File: config.mk
export PLATFORM = asap7
export DESIGN_NAME = dual_down_counter_flat
export DESIGN_NICKNAME = d
export VERILOG_FILES = /design/src/rtl/dual_down_counter_if.sv /design/src/rtl/dual_down_counter.sv /design/src/flat_wrapper.sv
export SDC_FILE = /design/constraint.sdc
export NUM_CORES = 1
export LEC_CHECK = 0
export BUFFER_PORTS_ARGS = -buffer_cell BUFx2_ASAP7_75t_R
export CELL_PAD_IN_SITES_DETAIL_PLACEMENT = 0
export CELL_PAD_IN_SITES_GLOBAL_PLACEMENT = 1
export CORE_ASPECT_RATIO = 2
export CORE_MARGIN = 1.5
export CORE_UTILIZATION = 52
export CORNER = BC
export CTS_CLUSTER_SIZE = 24
export DETAILED_ROUTE_END_ITERATION = 8
export HOLD_SLACK_MARGIN = 12.0
export PLACE_DENSITY_LB_ADDON = 0.1
export SYNTH_ARGS = -nofsm -noshare
export SYNTH_HDL_FRONTEND = slang
export SYNTH_SLANG_ARGS = --single-unit
File: constraint.sdc
# times in ps, capacitances in fF
create_clock -name Clk -period 370 [get_ports Clk]
set_input_delay 74 -clock Clk [delete_from_list [all_inputs] [get_ports Clk]]
set_output_delay 74 -clock Clk [all_outputs]
set_load 3 [all_outputs]
File: src/rtl/dual_down_counter_if.sv
// rtl/dual_down_counter_if.sv - control/status bundle for the dual down-counter
interface dual_down_counter_if #(
    parameter int WIDTH = 64
);
    logic             En;
    logic             Slt;
    logic             Load;
    logic [WIDTH-1:0] LoadVal;
    logic             AutoReload;
    logic [WIDTH-1:0] Output0;
    logic [WIDTH-1:0] Output1;
    logic             Zero0;
    logic             Zero1;
    logic             Done0;
    logic             Done1;

    modport master (
        output En, Slt, Load, LoadVal, AutoReload,
        input  Output0, Output1, Zero0, Zero1, Done0, Done1
    );

    modport slave (
        input  En, Slt, Load, LoadVal, AutoReload,
        output Output0, Output1, Zero0, Zero1, Done0, Done1
    );
endinterface

File: src/rtl/dual_down_counter.sv
// rtl/dual_down_counter.sv - two-channel countdown timer with prescaled channel 1
module dual_down_counter #(
    parameter int WIDTH    = 64,
    parameter int PRESCALE = 4
) (
    input  logic                 Clk,
    input  logic                 Reset,
    dual_down_counter_if.slave   bus
);
    localparam int              PS_W    = $clog2(PRESCALE);
    localparam logic [PS_W-1:0] PS_LAST = PS_W'(PRESCALE - 1);
    localparam logic [WIDTH-1:0] ONE    = WIDTH'(1);

    logic [WIDTH-1:0] cnt0, cnt1;
    logic [WIDTH-1:0] reload0, reload1;
    logic [PS_W-1:0]  psc;
    logic             done0, done1;
    logic             psc_last;

    // A count event at zero either reloads or holds; it never wraps.
    function automatic logic [WIDTH-1:0] next_count(input logic [WIDTH-1:0] cnt,
                                                    input logic [WIDTH-1:0] reload,
                                                    input logic             auto_reload);
        if (cnt != '0)
            return cnt - ONE;
        else if (auto_reload)
            return reload;
        else
            return cnt;
    endfunction

    assign psc_last = (psc == PS_LAST);

    always_ff @(posedge Clk or negedge Reset) begin
        if (!Reset) begin
            cnt0    <= '0;
            cnt1    <= '0;
            reload0 <= '0;
            reload1 <= '0;
            psc     <= '0;
            done0   <= 1'b0;
            done1   <= 1'b0;
        end else begin
            done0 <= 1'b0;
            done1 <= 1'b0;
            if (bus.Load) begin
                if (!bus.Slt) begin
                    cnt0    <= bus.LoadVal;
                    reload0 <= bus.LoadVal;
                end else begin
                    cnt1    <= bus.LoadVal;
                    reload1 <= bus.LoadVal;
                    psc     <= '0;
                end
            end else if (bus.En) begin
                if (!bus.Slt) begin
                    cnt0  <= next_count(cnt0, reload0, bus.AutoReload);
                    done0 <= (cnt0 == ONE);
                end else begin
                    // Prescaler keeps running even while channel 1 sits at zero.
                    psc <= psc_last ? '0 : psc + PS_W'(1);
                    if (psc_last) begin
                        cnt1  <= next_count(cnt1, reload1, bus.AutoReload);
                        done1 <= (cnt1 == ONE);
                    end
                end
            end
        end
    end

    assign bus.Output0 = cnt0;
    assign bus.Output1 = cnt1;
    assign bus.Zero0   = (cnt0 == '0);
    assign bus.Zero1   = (cnt1 == '0);
    assign bus.Done0   = done0;
    assign bus.Done1   = done1;
endmodule

File: src/flat_wrapper.sv
// flat-port wrapper written by rule: the top's interface ports become plain ports
module dual_down_counter_flat 
#(
    parameter int WIDTH    = 64,
    parameter int PRESCALE = 4
)
  (Clk, Reset, bus_En, bus_Slt, bus_Load, bus_LoadVal, bus_AutoReload, bus_Output0, bus_Output1, bus_Zero0, bus_Zero1, bus_Done0, bus_Done1);
  dual_down_counter_if #(.WIDTH(WIDTH)) bus_i ();
  input  logic Clk;
  input  logic Reset;
  input wire logic [$bits(bus_i.En)-1:0] bus_En;
  input wire logic [$bits(bus_i.Slt)-1:0] bus_Slt;
  input wire logic [$bits(bus_i.Load)-1:0] bus_Load;
  input wire logic [$bits(bus_i.LoadVal)-1:0] bus_LoadVal;
  input wire logic [$bits(bus_i.AutoReload)-1:0] bus_AutoReload;
  output wire logic [$bits(bus_i.Output0)-1:0] bus_Output0;
  output wire logic [$bits(bus_i.Output1)-1:0] bus_Output1;
  output wire logic [$bits(bus_i.Zero0)-1:0] bus_Zero0;
  output wire logic [$bits(bus_i.Zero1)-1:0] bus_Zero1;
  output wire logic [$bits(bus_i.Done0)-1:0] bus_Done0;
  output wire logic [$bits(bus_i.Done1)-1:0] bus_Done1;
  assign bus_i.En = bus_En;
  assign bus_i.Slt = bus_Slt;
  assign bus_i.Load = bus_Load;
  assign bus_i.LoadVal = bus_LoadVal;
  assign bus_i.AutoReload = bus_AutoReload;
  assign bus_Output0 = bus_i.Output0;
  assign bus_Output1 = bus_i.Output1;
  assign bus_Zero0 = bus_i.Zero0;
  assign bus_Zero1 = bus_i.Zero1;
  assign bus_Done0 = bus_i.Done0;
  assign bus_Done1 = bus_i.Done1;
  dual_down_counter #(.WIDTH(WIDTH), .PRESCALE(PRESCALE)) u_core (.Clk(Clk), .Reset(Reset), .bus(bus_i));
endmodule
==> results.md, run 1 <==
- Outcome: finished clean
- Max Freq: about 2700 MHz
- DRT antenna net count: 0
- Row cnt: ~110
- HP Class: in2reg
- # fillers: 2680
- Synth area leader: DFFASRHQNx1
- HPWL after DPL: between 5 and 6 mm
- CTS tree: done
- CP top delay family: simple AND/OR/NAND/NOR gates
- Synth warn: 1
- Final Net Count: between 2000 and 2500
- Final core occ: 59.9%
- Worst hold margin: approximately 22 ps
- Max-Cap Viols: 0
- DR DRC count: 0
- CTS root buffer: BUFx8
- Later-pin clock latency in the skew report: between 60 and 70 ps
- PD cells: 11600 nW/um^2
- R2R depth: 7
- Cell breakdown of the critical path: AND4x2 -> AND3x1 -> AND4x1 -> NAND2x2 -> INVx4 -> BUFx2
- Min-Delay Startpoint: bus_LoadVal[1]
- Crit path largest cell delay: slightly below 60 ps
- Drt initial violations: between 500 and 600
- Die H: approximately 34 um
- Grt ovf: 0
- CP max-delay cell: DFFASRHQNx1
- Detailed Routing Iterations Pass 1: 4
- Int Pwr: between 2 and 2.5 mW
- Max VDD drop: a little under 8000 uV
- Main synth FF type: DFFASRHQNx1
- Req. time, crit path: a little under 300 ps
- Register area: around 99 sq um
- Leading post-synthesis cells by cell area: DFFASRHQNx1, AO21x1, AND4x1, NOR2x1, XNOR2x2
- Die span in x: around 19 um
- Die area: about 630 sq um
- Core ar.: 477 sq um
- R2R Setup Slk: approximately 45 ps
- Logic pwr share: around a third
- Initial core utilization: 52.8%
- Clock tree buffer depth: 3
- Final Non-Filler Cells: approximately 2400
- Area of the multi-input gates: 135 sq um
- Share of cells above drive strength 1: between 20% and 30%
- Critical Path Sink Type: primary output
- Worst Path Arrival: just under 300 ps
- Cell with the most instances after synthesis: DFFASRHQNx1
- Crit Path Class: reg2out
- Worst Hold Path EP: u_core.reload0[1]$_DFFE_PN0P_
- Worst path depth: 6
- R2R Path End: u_core.bus.Output1[49]$_DFFE_PN0P_
- Psw: 1.27 mW
- Fin. Hold Viols: 0
- Share of power burned in registers: 41.4%
- Clock share of power: a little under a quarter
- Startpoint Class: register
- Gr busiest metal: M3
- Async SR Flop Fraction: between 90% and 100%
- Largest net degree at the start of global routing: 92
- Final Max Tran Viols: 0
- First-pass GRT wire length: 11.2 mm
- Sw frac: between 30% and 40%
- M4 Resource Use GR: between 2 and 3%
- Hold path cells: 2
- Placed insts: about 2400
- WL per Instance: between 3 and 4 um
- Antenna cell count: 0
- Final Cycle Share: 99.4%
- RSZ-0062 raised after global routing: true
- Post-route setup slack: around 2.1 ps
- Sink Count: 260
- Layout Skew: ~9.2 ps
- Area delta synth->final: 13.5%
- GRT Util Overall: ~14%
- Most frequent cells after synthesis: DFFASRHQNx1, AO21x1, INVx1
- RR Startpoint: u_core.bus.Output1[22]$_DFFE_PN0P_
- Worst slew pin tran: around 220 ps
- Sequential-to-total area share from yosys stat: between 30% and 40%
- Share of the synthesized area in the top cell type: 39.1%
- Setup slack at placement: between 40 and 50 ps
- Total CTS buffers: 15
- Buf+Inv Stages, Crit Path: 2
- Crit-path max FO: 10
- Distinct cells, synth: 40
- Detail-routed via count per cell: 8.44
- Mapped Cells: 1806
- Grt M2 use: between 30% and 40%
- Top Ports: around 200
- Mean area per synthesized cell: 0.139 sq um
- Vias: between 20000 and 25000
- Vias in the first global route: approximately 18000
- Slew HR: between 30% and 40%
- Power consumption: 3.30 mW
- H-tree depth: 1
- Worst-path clk slew: ~18 ps
- Post-synthesis register bit count: between 200 and 300
- Setup-failing EPs final: 0
- Mapped cell area: 252 sq um
- Routed Wire Length: ~7.8 mm
- GRT M3 Usage: ~31%
- Final GP Congestion: a little under 0.7
- Final critical-path required period: between 300 and 400 ps
- Leakage power: approximately 130 nW
- Buffers on Ports: approximately 200
==> power groups by stage <==
stage	clock (mW)	combinational (mW)	sequential (mW)
6_report	0.787	1.15	1.37
2_1_floorplan	0	0.904	1.31
3_3_place_gp	0	1.11	1.38
4_1_cts	0.789	1.13	1.37
5_1_grt	0.814	1.20	1.38
3_5_place_dp	0	1.12	1.39
==> per-layer routing <==
layer  routed length [um]  vias to the layer above
M5                    458                        4
M6                      0                        4
M1                      -                     7107
M4                    884                      242
M7                      3                        -
M2                   2460                    11600
M3                   3970                     1660
==> state kept, by name (all words and copies together) (netlist names) <==
| name | count |
|---|---|
| u_core.psc | 2 |
| u_core.bus.Output1 | 64 |
| u_core.reload1 | 64 |
| u_core.bus.Done0 | 1 |
| u_core.bus.Output0 | 64 |
| u_core.reload0 | 64 |
| u_core.bus.Done1 | 1 |
==> timing repair <==
item / CTS / global route
hold buffers: 1 / 0
setup endpoints to repair: 2 / 2
endpoints found under the hold margin: 1 / 0
setup buffers: 3 / 10
pin swaps: 0 / 3
gates resized for setup: 5 / 4
==> area by class of cell <==
type / count / area share [%]
clock buffers: 21 / 1.85
clock inverters: 3 / 0.173
inverters: 175 / 2.69
multi-input cells: 1239 / 47.3
flip-flops and latches: 260 / 34.5
well taps: 228 / 2.32
tie cells: 260 / 3.98
repair buffers: 258 / 7.23
==> worst reg2reg max path, stage by stage (launching register included) <==
cell and delay [ps]:
DFFASRHQNx1 60, AND4x1 48, AND5x2 45, AND2x2 30, AOI21x1 17, BUFx6f 26, OA21x2 75, NAND2x1 8
==> per-stage QoR <==
stage	cell area (sq um)	TNS (ps)
floorplan	263	0
global placement	279	0
detailed placement	279	0
CTS	285	-3.28
global route	286	-2.16
finish	286	0
==> cell families after synthesis <==
logic type | count (synthesis) | share of synthesized area, %
AO/OA/AOI/OAI | 549 | 25.7
flip-flops | 260 | 39.1
buffers and inverters | 306 | 7.35
XOR/XNOR | 57 | 3.63
AND/OR/NAND/NOR | 633 | 24.2
other | 1 | 0.0174
==> cell usage in the layout (no fill, tap or decap), drive strengths merged <==
| master | n |
|---|---|
| INV | 177 |
| AOI221 | 2 |
| AO31 | 11 |
| XNOR2 | 56 |
| AND4 | 163 |
| AOI21 | 36 |
| NAND2 | 71 |
| OA31 | 7 |
| BUF | 279 |
| NAND3 | 6 |
| NOR2 | 116 |
| TIEHI | 260 |
| AND5 | 59 |
| OR3 | 21 |
| OR4 | 8 |
| OA211 | 20 |
| AND2 | 79 |
| CKINVDC | 1 |
| AND3 | 102 |
| OA21 | 52 |
| OA22 | 42 |
| AOI211 | 36 |
| OAI22 | 20 |
| AOI22 | 26 |
| OR2 | 8 |
| XOR2 | 1 |
| AO32 | 16 |
| AO221 | 13 |
| DFFASRHQN | 260 |
| OAI21 | 30 |
| AO22 | 24 |
| AO21 | 214 |
==> worst max path at each step <==
stage                                             startpoint         to
final                     u_core.bus.Output0[22]$_DFFE_PN0P_  bus_Zero0
after global placement     u_core.bus.Output0[2]$_DFFE_PN0P_  bus_Zero0
after CTS                  u_core.bus.Output0[3]$_DFFE_PN0P_  bus_Zero0
after detailed placement   u_core.bus.Output0[2]$_DFFE_PN0P_  bus_Zero0
after global routing      u_core.bus.Output0[24]$_DFFE_PN0P_  bus_Zero0
after floorplan            u_core.bus.Output1[6]$_DFFE_PN0P_  bus_Zero1
No activity file was read; power rests on OpenSTA's default activity.
==> run 2, diff against run 1 <==
--- a/config.mk
+++ b/config.mk
@@ -5,7 +5,8 @@
 export SDC_FILE = /design/constraint.sdc
 export NUM_CORES = 1
 export LEC_CHECK = 0
-export BUFFER_PORTS_ARGS = -buffer_cell BUFx2_ASAP7_75t_R
+export ABC_AREA = 1
+export BUFFER_PORTS_ARGS = -buffer_cell BUFx4_ASAP7_75t_R
 export CELL_PAD_IN_SITES_DETAIL_PLACEMENT = 0
 export CELL_PAD_IN_SITES_GLOBAL_PLACEMENT = 1
 export CORE_ASPECT_RATIO = 2
==> results.md, run 2 <==
- Buffers on Ports: ~200
- Most frequent cells in the layout: NAND2x1, NOR2x1, AOI21x1, DFFASRHQNx1, TIEHIx1
- Crit-path max FO: 8
- Routed Wire Length: 8.05 mm
- Die area: 710 sq um
- Mapped cell area: 287 sq um
- Fin. Hold Viols: 0
- R2R Path End: u_core.bus.Output0[60]$_DFFE_PN0P_
- RR Startpoint: u_core.bus.Output0[3]$_DFFE_PN0P_
- Int Pwr: between 2 and 2.5 mW
- Detailed Routing Iterations Pass 1: 4
- R2R depth: 10
- Share of the synthesized area in the top cell type: 34.4%
- Max-Cap Viols: 0
- Slew HR: between 40% and 50%
- DR DRC count: 0
- Clock tree buffer depth: 3
- DRT antenna net count: 0
- Max VDD drop: around 6600 uV
- Post-synthesis register bit count: 260
- Grt ovf: 0
- Synth warn: 1
- CTS tree: done
- Antenna cell count: 0
- Power consumption: about 3.6 mW
- Vias in the first global route: ~19000
- Mapped Cells: ~2200
- Outcome: finished clean
- H-tree depth: 1
- Main synth FF type: DFFASRHQNx1
- Mean area per synthesized cell: roughly 0.13 sq um
- Post-route setup slack: roughly 9 ps
- Clock share of power: roughly 22%
- First-pass GRT wire length: about 12 mm
- Worst setup endpoint: bus_Zero1
- Setup slack at placement: approximately 53 ps
- Max Freq: around 2800 MHz
- CP top delay family: simple AND/OR/NAND/NOR gates
- Sequential-to-total area share from yosys stat: between 30% and 40%
- Top Ports: a little over 200
- CP max-delay cell: DFFASRHQNx1
- HPWL after DPL: 6.58 mm
- Drt initial violations: 369
- Cell with the most instances after synthesis: NAND2x1
- Psw: 1.43 mW
- Synth area leader: DFFASRHQNx1
- Leading post-synthesis cells by cell area: DFFASRHQNx1, NAND2x1, NOR2x1, AOI21x1, XOR2x2
- Share of cells above drive strength 1: approximately a fifth
- Design area: about 330 sq um
- R2R Setup Slk: around 26 ps
- RSZ-0062 raised after global routing: false
- Post-route setup TNS: 0 ps
- Crit path largest cell delay: about 54 ps
- PD cells: between 10000 and 15000 nW/um^2
- Vias: 21000
- Setup-failing EPs final: 0
- Later-pin clock latency in the skew report: 69 ps
- Distinct cells, synth: 28
- Req. time, crit path: approximately 300 ps
- Final Cycle Share: between 90% and 100%
- WL per Instance: about 2.8 um
- Core ar.: 546 sq um
- Sink Count: 260
- Worst slew pin tran: between 150 and 200 ps
- Async SR Flop Fraction: 100%
- Cell breakdown of the critical path: NAND2x2 -> NOR2x2 -> NAND2x2 -> NOR2x2 -> NAND3x2 -> NOR2x1 -> BUFx4
- Startpoint Class: register
- Most common cell after layout, fill and taps aside: NAND2x1
- Buf+Inv Stages, Crit Path: 1
- Worst hold margin: between 15 and 20 ps
- Die span in x: between 15 and 20 um
- Most frequent cells after synthesis: NAND2x1, NOR2x1, AOI21x1
- Cell Area, Placed: approximately 320 sq um
- Leakage power: ~160 nW
- Initial core utilization: between 50% and 60%
- Detail-routed via count per cell: 7.21
- Total CTS buffers: 15
- Final Net Count: between 2000 and 3000
- Final critical-path required period: about 360 ps
- Placed insts: approximately 2900
- GRT Util Overall: between 10% and 20%
- Worst-path clk slew: approximately 17 ps
- CTS root buffer: BUFx8
- Logic pwr share: 39.9%
- Crit Path Class: reg2out
- Layout Skew: about 8.8 ps
- Row cnt: ~120
- Final core occ: about three fifths
- Worst Path Arrival: around 290 ps
- Sw frac: between 30% and 40%
- Share of power burned in registers: between 30% and 40%
- Critical Path Sink Type: primary output
- Final GP Congestion: 0.610
- Worst path depth: 7
- Final Max Tran Viols: 0
- Crit. Startpoint: u_core.bus.Output1[0]$_DFFE_PN0P_
- HP Class: in2async
- Area delta synth->final: 14.6%
- Final Non-Filler Cells: between 2000 and 3000
- Die H: approximately 36 um
- Largest net degree at the start of global routing: 85
-- run 2: cells by family (layout without fill, tap and decap cells) --
family	Yosys count	count (layout)	synth area share, %
XOR/XNOR	79	79	4.42
flip-flops	260	260	34.4
AND/OR/NAND/NOR	1059	1059	33.4
buffers and inverters	291	458	5.74
other	1	260	0.0153
AO/OA/AOI/OAI	558	558	22.0
-- run 2: cell type report --
cell class	count	area, sq um
Inverter	191	8.38
Clock buffer	20	5.16
Multi-Input combinational cell	1696	172
Clock inverter	3	0.408
Timing Repair Buffer	244	25.8
Tap cell	244	7.12
Tie cell	260	11.4
Fill cell	3105	217
Sequential cell	260	98.6
-- run 2: worst min-delay path by stage --
stage	slack, ps	startpoint	cells after the start	to
floorplan	46	u_core.reload0[32]$_DFFE_PN0P_	2	u_core.reload0[32]$_DFFE_PN0P_
global placement	48	u_core.reload0[32]$_DFFE_PN0P_	2	u_core.reload0[32]$_DFFE_PN0P_
detailed placement	48	u_core.reload0[20]$_DFFE_PN0P_	2	u_core.reload0[20]$_DFFE_PN0P_
CTS	18	Reset	2	u_core.bus.Output1[59]$_DFFE_PN0P_
global route	17	Reset	2	u_core.bus.Output1[59]$_DFFE_PN0P_
finish	19	Reset	2	u_core.bus.Output1[62]$_DFFE_PN0P_
-- run 2: per-layer routing --
metal	wire length (um)	vias to the layer above	GRT usage [%]
M4	774	133	2.22
M1	-	7697	-
M2	2770	11900	29.8
M6	0	0	0
M3	4190	1301	29.1
M5	319	0	3.48
M7	0	-	0
-- run 2: power groups by stage --
stage	clock (mW)	combinational, mW	sequential, mW
after global placement	0	1.40	1.38
after CTS	0.797	1.42	1.36
after global routing	0.824	1.49	1.37
final	0.792	1.43	1.36
after floorplan	0	1.05	1.35
after detailed placement	0	1.41	1.38
-- run 2: timing repair --
item / in CTS / in global routing
setup buffers: 2 / 3
gates resized for setup: 0 / 1
hold endpoints to repair: 13 / 0
hold buffers: 1 / 0
setup endpoints to repair: 1 / 1
==> run 3, diff against run 2 <==
--- a/config.mk
+++ b/config.mk
@@ -7,16 +7,14 @@
 export LEC_CHECK = 0
 export ABC_AREA = 1
 export BUFFER_PORTS_ARGS = -buffer_cell BUFx4_ASAP7_75t_R
-export CELL_PAD_IN_SITES_DETAIL_PLACEMENT = 0
-export CELL_PAD_IN_SITES_GLOBAL_PLACEMENT = 1
-export CORE_ASPECT_RATIO = 2
 export CORE_MARGIN = 1.5
-export CORE_UTILIZATION = 52
+export CORE_UTILIZATION = 55
 export CORNER = BC
 export CTS_CLUSTER_SIZE = 24
 export DETAILED_ROUTE_END_ITERATION = 8
 export HOLD_SLACK_MARGIN = 12.0
-export PLACE_DENSITY_LB_ADDON = 0.1
+export MAX_ROUTING_LAYER = M5
+export PLACE_DENSITY = 0.76
 export SYNTH_ARGS = -nofsm -noshare
 export SYNTH_HDL_FRONTEND = slang
 export SYNTH_SLANG_ARGS = --single-unit
==> results.md, run 3 (same netlist as run 2, synthesis figures left out) <==
- Max-Cap Viols: 0
- Setup slack at placement: between 40 and 50 ps
- PD cells: around 11000 nW/um^2
- Row cnt: 84
- Leakage power: 166 nW
- DR DRC count: 0
- Initial core utilization: a little under three fifths
- Placed insts: 2813
- Buffers on Ports: 201
- HPWL after DPL: between 6 and 7 mm
- Vias: 21600
- Fin. Hold Viols: 0
- Worst Path Arrival: between 200 and 300 ps
- DRT antenna net count: 0
- RSZ-0062 raised after global routing: true
- Slew HR: ~40%
- Final Net Count: 2753
- Final core occ: 63.6%
- Crit Path Class: reg2out
- M4 wire len: around 1.0 mm
- Most frequent cells in the layout: NAND2x1, NOR2x1, AOI21x1, DFFASRHQNx1, TIEHIx1
- Clock tree buffer depth: 3
- Area delta synth->final: 14.6%
- Antenna cell count: 0
- Power consumption: ~3.7 mW
- Detail-routed via count per cell: approximately 7.6
- Die area: between 600 and 700 sq um
- Critical Path Sink Type: primary output
- GRT Util Overall: a little under a fifth
- HP Class: in2async
- Top Ports: around 200
- H-tree depth: 1
- Total CTS buffers: 16
- Cell breakdown of the critical path: NAND2x1 -> NOR2x1 -> NAND2x1 -> NOR2x1 -> NAND3x1 -> NOR2x1 -> BUFx4
- Cell Area, Placed: between 300 and 400 sq um
- Outcome: finished clean
- Sink Count: 260
- WL per Instance: around 2.8 um
- Share of cells above drive strength 1: between 20% and 30%
- Routed Wire Length: slightly above 8 mm
- Largest net degree at the start of global routing: 92
- Grt ovf: 0
- Buf+Inv Stages, Crit Path: 1
- Final Non-Filler Cells: 2861
- Drt initial violations: about 460
- Die H: roughly 26 um
- CP dominant cell by count: NOR2x1
- Startpoint Class: register
- Post-route setup slack: 7.66 ps
- Crit path largest cell delay: a little under 60 ps
- CP top delay family: simple AND/OR/NAND/NOR gates
- Final Cycle Share: between 90% and 100%
- Final GP Congestion: around 0.76
- Core ar.: 517 sq um
- Later-pin clock latency in the skew report: about 68 ps
- Design area: about 330 sq um
- Max VDD drop: between 5000 and 6000 uV
- CP max-delay cell: DFFASRHQNx1
- Max Freq: 2760 MHz
- Setup-failing EPs final: 0
- Final critical-path required period: between 300 and 400 ps
- Req. time, crit path: 296 ps
- Die span in x: around 26 um
- M3 wire length: between 4 and 5 mm
- Worst slew pin tran: ~190 ps
- First-pass GRT wire length: 11.7 mm
- M2 wire length: around 2.7 mm
- Crit-path max FO: 5
- Hold buffer count at cts: 0
- Worst-path clk slew: 20 ps
- Detailed Routing Iterations Pass 1: 4
- Final Max Tran Viols: 0
- Vias in the first global route: between 15000 and 20000
- CTS root buffer: BUFx8
- CTS tree: done
- Most common cell after layout, fill and taps aside: NAND2x1
- Layout Skew: around 7.4 ps
run 3: changes by cell type in the layout (fill, tap and decap cells not counted), sizes merged:
cell	before	now
BUF	264	279
CKINVDC	0	2
INV	194	196
run 3: area by class of cell:
| type | instances | area, sq um |
|---|---|---|
| Inverter | 191 | 8.38 |
| Clock buffer | 21 | 5.89 |
| Sequential cell | 260 | 98.6 |
| Timing Repair Buffer | 258 | 26.6 |
| Tap cell | 168 | 4.90 |
| Clock inverter | 7 | 1.06 |
| Multi-Input combinational cell | 1696 | 172 |
| Fill cell | 2920 | 188 |
| Tie cell | 260 | 11.4 |
run 3: metrics by stage:
stage               hold slack [ps]  setup TNS, ps
floorplan                      45.9              0
global placement               47.8              0
detailed placement             48.1              0
CTS                            22.7              0
global route                   22.3          -2.12
finish                         23.6              0
run 3: timing repair:
item / in CTS / in global routing
gates resized for setup: 0 / 1
setup buffers: 0 / 20
endpoints found under the setup margin: 0 / 2
run 3: worst register-to-register path: stages, from the launching register on:
cell         delay, ps
DFFASRHQNx1         56
NAND2x1             22
NOR2x1              22
NAND2x2             23
NOR2x2              20
NAND2x2             22
NOR2x2              20
BUFx3               19
AOI21x1             13
BUFx6f              30
BUFx6f              29
NOR2x1              32
AOI21x1             12
run 3: power breakdown:
part           switching (mW)  internal [mW]  total (mW)
Sequential              0.226           1.14        1.36
Clock                   0.413          0.461       0.874
Combinational           0.820          0.624        1.44
Total                    1.46           2.22        3.68
run 3: worst paths after layout:
kind	slack, ps	startpoint	cells after the start	endpoint
worst max-delay path	8	u_core.bus.Output1[35]$_DFFE_PN0P_	7	bus_Zero1
worst min-delay path	24	Reset	1	u_core.reload0[53]$_DFFE_PN0P_
worst max register to register	32	u_core.bus.Output0[4]$_DFFE_PN0P_	12	u_core.bus.Output0[60]$_DFFE_PN0P_
worst min register to register	48	u_core.reload0[63]$_DFFE_PN0P_	2	u_core.reload0[63]$_DFFE_PN0P_
max in group asynchronous	242	Reset	2	u_core.reload1[32]$_DFFE_PN0P_
min in group Clk	25	bus_LoadVal[4]	2	u_core.reload1[4]$_DFFE_PN0P_
run 3: per-layer routing:
metal | up-vias | GRT usage [%] | part of all wire (%)
M2 | 12100 | 31.7 | 33
M3 | 1613 | 30.6 | 51
M4 | 181 | 3.49 | 12
M5 | 0 | 2.76 | 3.2
M1 | 7732 | - | -
M7 | - | - | 0
M6 | 0 | - | 0
